[src/rtl/rr_mux2_arbiter.sv]
// Two-channel round-robin arbiter feeding a single registered output slot.
// It drives the 2:1 mux select and keeps per-channel accepted-word counters.
module rr_mux2_arbiter #(
    parameter int WIDTH = 8,
    parameter int CNT_W = 8
) (
    input  logic             clk,
    input  logic             rst_n,
    input  logic             in0_valid,
    input  logic [WIDTH-1:0] in0_data,
    output logic             in0_ready,
    input  logic             in1_valid,
    input  logic [WIDTH-1:0] in1_data,
    output logic             in1_ready,
    output logic             sel,
    output logic             out_valid,
    output logic [WIDTH-1:0] out_data,
    output logic             out_src,
    input  logic             out_ready,
    output logic [CNT_W-1:0] cnt0,
    output logic [CNT_W-1:0] cnt1
);

    logic last;      // channel of the most recent transfer; 1 out of reset so channel 0 wins the first tie
    logic idle_sel;  // select value shown while nobody requests; 0 until the first transfer
    logic load;
    logic gnt_vld;
    logic gnt;
    logic xfer;

    assign load = ~out_valid | out_ready;

    always_comb begin
        gnt_vld = in0_valid | in1_valid;
        gnt     = 1'b0;
        if (in0_valid && in1_valid) gnt = ~last;
        else if (in1_valid)         gnt = 1'b1;
    end

    // Combinational outputs are forced low while reset is asserted.
    assign sel       = rst_n & (gnt_vld ? gnt : idle_sel);
    assign in0_ready = rst_n & load & gnt_vld & ~gnt & in0_valid;
    assign in1_ready = rst_n & load & gnt_vld &  gnt & in1_valid;
    assign xfer      = in0_ready | in1_ready;

    always_ff @(posedge clk or negedge rst_n) begin
        if (!rst_n) begin
            out_valid <= 1'b0;
            out_data  <= '0;
            out_src   <= 1'b0;
            last      <= 1'b1;
            idle_sel  <= 1'b0;
        end else if (load) begin
            out_valid <= xfer;
            if (xfer) begin
                out_data <= gnt ? in1_data : in0_data;
                out_src  <= gnt;
                last     <= gnt;
                idle_sel <= gnt;
            end
        end
    end

    always_ff @(posedge clk or negedge rst_n) begin
        if (!rst_n) begin
            cnt0 <= '0;
            cnt1 <= '0;
        end else begin
            if (in0_ready) cnt0 <= cnt0 + 1'b1;
            if (in1_ready) cnt1 <= cnt1 + 1'b1;
        end
    end

endmodule

[config.mk]
export PLATFORM = ihp-sg13g2
export DESIGN_NAME = rr_mux2_arbiter
export DESIGN_NICKNAME = d
export VERILOG_FILES = /design/src/rtl/rr_mux2_arbiter.sv
export SDC_FILE = /design/constraint.sdc
export NUM_CORES = 1
export LEC_CHECK = 0
export BUFFER_PORTS_ARGS = -buffer_cell sg13g2_buf_2
export CORE_MARGIN = 20
export CORE_UTILIZATION = 51
export CTS_BUF_LIST = sg13g2_buf_8
export CTS_CLUSTER_DIAMETER = 30
export CTS_CLUSTER_SIZE = 7
export DETAILED_ROUTE_END_ITERATION = 8
export PLACE_DENSITY = 0.8
export SYNTH_ARGS = -nofsm -noshare
export SYNTH_HDL_FRONTEND = slang
export SYNTH_SLANG_ARGS = --single-unit
[constraint.sdc]
create_clock -name clk -period 1.3 [get_ports clk]
set_input_delay 0.26 -clock clk [delete_from_list [all_inputs] [get_ports clk]]
set_output_delay 0.26 -clock clk [all_outputs]
set_load 0.01 [all_outputs]
==> results.cfg, run 1 <==
[clock_network]
cts_sinks = 27
root_buffer = buf_8
cts_setup_buffers = 0
clock_latency_ps = 140
cts-htree-levels = 2
ctsHoldBuffers = 0
cts.path.max_buffers = 2
clkTransAtPathRegs_ps = 30
ctsResizeCount = 0
cts_buffers = 5
cts_tree = done

[timing]
setup-tns-final_ps = 0
drv_fanout = 0
period_share = 0.852
slew_headroom = 0.898
clock_skew_ps = 1.91
tightest_slew_ps = 255
rsz0062_at_grt = no
max_freq_mhz = 903
finalSetupViolations = 0
min_period_ps = 1110
hold_violations = 0
maxSlewViolCount = 0

[synth]
yosysMostFrequentCell = dfrbpq_1
yosys_warnings = 1
synthFlopType = dfrbpq_1
synthDominantCellAreaShare = 0.589
syn_inst = 99
synthTopCellsByArea = dfrbpq_1 59%, mux2_1 13%, xnor2_1 7.8%
ys_seq_area_frac = 0.589
syn_area_um2 = 2240
yosys-top-cells-count = 27 x dfrbpq_1, 16 x mux2_1, 12 x xnor2_1
syn-num-nets = 120
ys_types = 21
syn_area_per_cell_um2 = 22.7
ys_ff_latch = 27
synth_top_area_cell = dfrbpq_1

[worst_setup_path]
crit_fanout = 8
crit_start = rst_n
critical_path_required_ps = 1040
crit_type = in2out
reg2reg_depth = 4
worstSetupStartpointType = input port
cp_data_arrival_time_ps = 850
r2r_start = cnt0[0]
crit_end = in1_ready
rrSetupSlack_ps = 310
reg2reg_to = cnt0[5]
crit_path_end_kind = primary output

[routing]
wirelength_um = 4250
drtAntennaViolNets = 0
vias = 849
viasPerCell = 5.37
wire_per_inst_um = 26.9
drc_errors = 0
firstDrtPassIters = 4
drt_iter0_drc = 37

[finish]
antenna_cells = 0
drive_above_1_share = 0.386
finalNonFillerCells = 158
syn_to_final_growth_pct = 25.8
fin_nets = 180

[power_and_ir_drop]
p_total_mw = 2.44
p_per_area_nw_per_um2 = 864
p_leak_nw = 90.2
ir_drop_mv = 12.1

[floorplan]
row_count = 16
tapCellCount = 0
dieWidth_um = 106
ios = 50
start_util = 0.564
die_h_um = 106
dieArea_um2 = 11300
core_area_um2 = 3980

[global_routing]
gr-total-overflow = 0
grt_max_degree = 9
grt_pass1_wl_um = 6570
first_global_vias = 981
antenna_found_initial = 0
grt_usage = 0.0570

[hold_path]
hold_class = reg2reg
worstHoldPathCells = 1
min_from = cnt1[7]

[place]
dp.cells = 152
dpl.hpwl_um = 3550
place_congestion = 0.527
portBuffers = 49

[run]
drv_cap = 0

[status]
status = completed
==> registers in the layout, summed over array words and instances, names as in the netlist <==
register,count
idle_sel,1
out_valid,1
cnt1,8
last,1
out_data,8
cnt0,8
==> through the flow <==
step / utilization / worst slack [ps] / instance area, um2 / hold WS, ps
detailed placement: 0.679 / 122 / 2700 / 276
global placement: 0.679 / 159 / 2700 / 269
global route: 0.710 / 146 / 2820 / 308
CTS: 0.710 / 192 / 2820 / 285
floorplan: - / 347 / 2240 / 285
finish: 0.710 / 192 / 2820 / 283
==> critical path, cell delays in order <==
cell and delay, ps:
buf_2 110, inv_1 70, nor4_2 260, buf_2 150
==> per-layer routing <==
metal | part of all wire | wire (um) | global-route usage
Metal3 | 0.36 | 1530 | 0.0760
Metal5 | 0 | 0 | 0
Metal2 | 0.63 | 2690 | 0.163
Metal4 | 0.0057 | 24 | 0
==> cells by family after synthesis <==
logic type | Yosys count | synth area share
compound gates | 3 | 0.0121
xor+xnor | 16 | 0.103
buf+inv | 6 | 0.0267
flops | 27 | 0.589
mux | 16 | 0.129
simple gates | 31 | 0.139
==> how the worst min path moves through the flow <==
stage,endpoint,slack [ps]
3_3_place_gp,cnt1[7],270
5_1_grt,cnt1[7],310
6_report,cnt1[7],280
3_5_place_dp,cnt1[7],280
2_1_floorplan,cnt0[7],290
4_1_cts,cnt1[7],290
==> area by class of cell <==
cell class / count / area, um2
sequential: 27 / 1320
fill: 188 / 1150
multi-input combinational: 66 / 862
timing repair buffer: 55 / 494
clock buffer: 5 / 118
inverter: 4 / 21.8
clock inverter: 1 / 5.44
==> placed cells by master, fill, tap and decap left out, drive strengths merged <==
cell / n
xor2: 4
nand4: 5
nor3: 1
xnor2: 12
nand2: 8
mux2: 16
nor2b: 2
nor2: 3
dfrbpq: 27
and3: 1
a21oi: 1
o21ai: 2
inv: 5
nand3: 4
nand2b: 4
and4: 2
nor4: 1
buf: 60
==> power by group <==
group	switching (mW)	internal, mW
clock	0.186	0.286
combinational	0.185	0.240
sequential	0.133	1.41
total	0.504	1.93
Note: power is estimated with default switching activity, not from simulation.
==> run 2, diff against run 1 <==
ABC_CLOCK_PERIOD_IN_PS = 1280   (was default)
CORE_UTILIZATION = 55   (was 51)
CTS_CLUSTER_SIZE = default   (was 7)
PLACE_DENSITY = 0.85   (was 0.8)
clock period = 1.28 ns   (was 1.3 ns; I/O delays follow)
==> run 2 against run 1 <==
Clock power rose by 0.8%. First-iteration DRC count rose by 78%. Utilization rose by 3.0 points. Non-clock buffer count rose by 2. Combinational power rose by 3%. Register-to-register slack got worse by 70 ps. Highest routed layer unchanged.
==> results.cfg, run 2 (synthesis gave the netlist of run 1 again) <==
[status]
status = completed

[routing]
drt_iter0_drc = 66
wl_metal2_um = 2610
routed-wl-metal3_um = 1720
viasPerCell = 5.54
drc_errors = 0
wirelength_um = 4370
wl_metal4_um = 36
firstDrtPassIters = 4
vias = 887
wire_per_inst_um = 27.3
drtAntennaViolNets = 0

[finish]
post-route-cell-area_um2 = 2840
syn_to_final_growth_pct = 26.4
final_common_cell = buf_2
layout_common_cells = 51 x buf_2, 27 x dfrbpq_1, 16 x mux2_1, 12 x xnor2_1, 8 x nand2_1
fin_nets = 182
antenna_cells = 0
drive_above_1_share = 0.375
fillers = 164
top_regs = cnt0 x8, cnt1 x8, out_data x8

[timing]
whs_ps = 292
period_share = 0.850
finalSetupViolations = 0
drv_fanout = 0
tightest_slew_ps = 250
rsz0062_at_grt = no
setup-tns-final_ps = 0
max_freq_mhz = 920
min_period_ps = 1090
clock_skew_ps = 1.11
slew_headroom = 0.900
hold_violations = 0
maxSlewViolCount = 0

[worst_setup_path]
reg2reg_depth = 4
r2r_start = cnt0[0]
crit_type = reg2out
critical_path_required_ps = 1020
rrSetupSlack_ps = 240
worstSetupStartpointType = flip-flop
crit_path_end_kind = primary output
crit_fanout = 5
reg2reg_to = cnt0[5]
crit_end = in1_ready
cp_data_arrival_time_ps = 830
crit_start = out_valid

[place]
place_congestion = 0.559
dpl_cell_area_um2 = 2710
portBuffers = 49
dpl.hpwl_um = 3700

[power_and_ir_drop]
p_clk_frac = 0.192
power_frac_seq = 0.632
ir_drop_mv = 11.9
switching_share = 0.208
p_leak_nw = 84.4
p_comb_frac = 0.176
switching_power_mw = 0.516
p_per_area_nw_per_um2 = 875
internal_power_mw = 1.96

[global_routing]
grt_pass1_wl_um = 6620
grt_usage = 0.0584
antenna_found_initial = 0
grt_max_degree = 9
gr-total-overflow = 0
first_global_vias = 956

[clock_network]
cts_tree = done
clock_latency_ps = 140
cts.path.max_buffers = 2
root_buffer = buf_8
cts_sinks = 27
ctsHoldBuffers = 0
cts_buffers = 5
cts-htree-levels = 2
cts_setup_buffers = 0
clkTransAtPathRegs_ps = 30
ctsResizeCount = 0

[floorplan]
dieWidth_um = 104
core_area_um2 = 3830
dieArea_um2 = 10800
tapCellCount = 0
ios = 50
die_h_um = 104
start_util = 0.586
row_count = 16

[run]
drv_cap = 0

[hold_path]
hold_class = reg2reg
-- run 2: cell count changes in the layout (fill, tap and decap cells not counted) --
cell | previous run | this run
buf_1 | 3 | 6
buf_2 | 52 | 51
-- run 2: how the worst min path moves through the flow --
stage	startpoint	end	slack, ps	cells past startpoint
2_1_floorplan	cnt0[7]	cnt0[7]	290	1
3_3_place_gp	cnt1[7]	cnt1[7]	270	1
3_5_place_dp	cnt1[7]	cnt1[7]	290	1
4_1_cts	cnt1[7]	cnt1[7]	300	1
5_1_grt	cnt1[7]	cnt1[7]	310	1
6_report	cnt1[7]	cnt1[7]	290	1
-- run 2: final cells by class --
class                           count  area [um2]  share of cell area
Sequential cell                    27        1320               0.466
Timing Repair Buffer               57         506               0.179
Multi-Input combinational cell     66         862               0.304
Clock buffer                        5         118              0.0416
Clock inverter                      1        5.44             0.00192
Inverter                            4        21.8             0.00768
-- run 2: power by group through the flow --
stage          clock network [mW]  logic (mW)  registers (mW)
2_1_floorplan                   0       0.168            1.59
3_3_place_gp                    0       0.429            1.57
3_5_place_dp                    0       0.442            1.58
4_1_cts                     0.484       0.445            1.57
5_1_grt                     0.505       0.472            1.59
6_report                    0.476       0.436            1.57
-- run 2: worst max-delay path, stage by stage, from the launching register on --
cell      delay, ps
dfrbpq_1        190
nor2b_1         140
nor4_2          210
buf_2           150
-- run 2: through the flow --
step	cells	power, mW	setup slack, ps	util
finish	160	2.48	193	0.740
global route	160	2.56	133	0.740
CTS	160	2.50	177	0.740
detailed placement	154	2.02	115	0.708
global placement	154	1.99	166	0.708
floorplan	99	1.76	331	-
-- run 2: per-layer routing --
layer | part of all wire | up-vias | global-route usage
Metal2 | 0.60 | 392 | 0.159
Metal4 | 0.0082 | 0 | 0
Metal3 | 0.39 | 12 | 0.0848
Metal1 | - | 483 | -
Metal5 | 0 | - | 0
==> run 3, diff against run 2 <==
ABC_CLOCK_PERIOD_IN_PS = 1100   (was 1280)
CORE_UTILIZATION = 51   (was 55)
PLACE_DENSITY = 0.8   (was 0.85)
clock period = 1.1 ns   (was 1.28 ns; I/O delays follow)
==> run 3 against run 2 <==
Total power increased by 17%. Utilization decreased by 2.0 points. Setup slack got worse by 110 ps. Combinational power increased by 22%. Wire length increased by 4.0%. Non-clock buffer count increased by 1. Critical path type unchanged. First-iteration DRC count decreased by 32%. Global-route usage about the same. Register-to-register slack got worse by 110 ps.
==> results.cfg, run 3 (synthesis gave the netlist of run 1 again) <==
[worst_setup_path]
reg2reg_to = cnt1[5]
critical_path_required_ps = 880
r2r_start = cnt1[1]
cp_data_arrival_time_ps = 790
crit_path_end_kind = primary output
crit_type = reg2out
rrSetupSlack_ps = 130
reg2reg_depth = 4
worstSetupStartpointType = flip-flop
crit_fanout = 4

[hold_path]
holdPathEnd = cnt1[7]
hold_class = reg2reg
worstHoldPathCells = 1
min_from = cnt1[7]

[clock_network]
clkTransAtPathRegs_ps = 30
cts_setup_buffers = 0
clock_latency_ps = 140
cts-htree-levels = 2
cts_tree = done
cts_sinks = 27
ctsResizeCount = 0
cts_buffers = 5
root_buffer = buf_8
ctsHoldBuffers = 0
cts.path.max_buffers = 2

[timing]
drv_fanout = 0
hold_violations = 0
setup_ws_ps = 87.4
min_period_ps = 1010
clock_skew_ps = 1.46
setup-tns-final_ps = 0
slew_headroom = 0.906
max_freq_mhz = 988
maxSlewViolCount = 0
finalSetupViolations = 0
period_share = 0.921
rsz0062_at_grt = no
tightest_slew_ps = 235
whs_ps = 279

[floorplan]
row_count = 16
start_util = 0.564
dieWidth_um = 106
ios = 50
tapCellCount = 0
dieArea_um2 = 11300
die_h_um = 106
core_area_um2 = 3980

[place]
dpl.hpwl_um = 3790
place_congestion = 0.513
portBuffers = 49
preCtsSetupSlack_ps = 11.5

[finish]
fillers = 192
top_regs = cnt0 x8, cnt1 x8, out_data x8
final_common_cell = buf_2
syn_to_final_growth_pct = 27.6
fin_nets = 183
drive_above_1_share = 0.373
layout_common_cells = 49 x buf_2, 27 x dfrbpq_1, 16 x mux2_1, 12 x xnor2_1, 8 x nand2_1
antenna_cells = 0

[global_routing]
grt_usage = 0.0588
antenna_found_initial = 0
grt_max_degree = 9
first_global_vias = 953
grt_pass1_wl_um = 6750
gr-total-overflow = 0

[routing]
drc_errors = 0
drt_iter0_drc = 45
firstDrtPassIters = 4
wire_per_inst_um = 28.2
viasPerCell = 5.60
vias = 902
wirelength_um = 4540
drtAntennaViolNets = 0

[power_and_ir_drop]
ir_drop_mv = 6.06
p_total_mw = 2.91
p_per_area_nw_per_um2 = 1020
p_leak_nw = 86.8

[run]
drv_cap = 0

[status]
status = completed
[run 3: cell count changes in the layout (fill, tap and decap cells not counted)]
cell,before,now
buf_2,51,49
buf_4,0,1
buf_1,6,7
buf_8,5,6
[run 3: stage by stage]
step | cells | util | area, um2
floorplan | 99 | - | 2240
global placement | 155 | 0.689 | 2740
detailed placement | 155 | 0.689 | 2740
CTS | 161 | 0.720 | 2860
global route | 161 | 0.720 | 2860
finish | 161 | 0.720 | 2860
[run 3: area by class of cell]
| type | instances | area, um2 | area share |
|---|---|---|---|
| inverters | 4 | 21.8 | 0.00760 |
| multi-input cells | 66 | 862 | 0.301 |
| flip-flops and latches | 27 | 1320 | 0.462 |
| clock inverters | 1 | 5.44 | 0.00190 |
| repair buffers | 58 | 533 | 0.186 |
| clock buffers | 5 | 118 | 0.0412 |
[run 3: worst max-delay path by stage]
stage	start	endpoint	slack [ps]	depth (start not counted)
global route	out_valid	in1_ready	30	3
CTS	out_valid	in1_ready	80	3
detailed placement	in0_valid	out_data[7]	10	6
finish	out_valid	in1_ready	90	3
global placement	in0_valid	out_data[1]	50	6
floorplan	cnt0[0]	cnt0[5]	150	5
[run 3: metal layers]
metal   track usage  vias to the layer above  wire length, um
Metal2        0.174                      416             2890
Metal1            -                      484                -
Metal5            0                        -                0
Metal3       0.0744                        2             1650
Metal4            0                        0                5
[run 3: worst max-delay path, cell delays in order (launching register included)]
cell and delay (ps):
dfrbpq_1 180, nor2b_1 130, nor4_2 190, buf_2 140
[run 3: report_power, final]
group,total [mW],switching (mW),internal (mW)
clock network,0.561,0.223,0.338
logic,0.531,0.236,0.296
registers,1.82,0.152,1.66
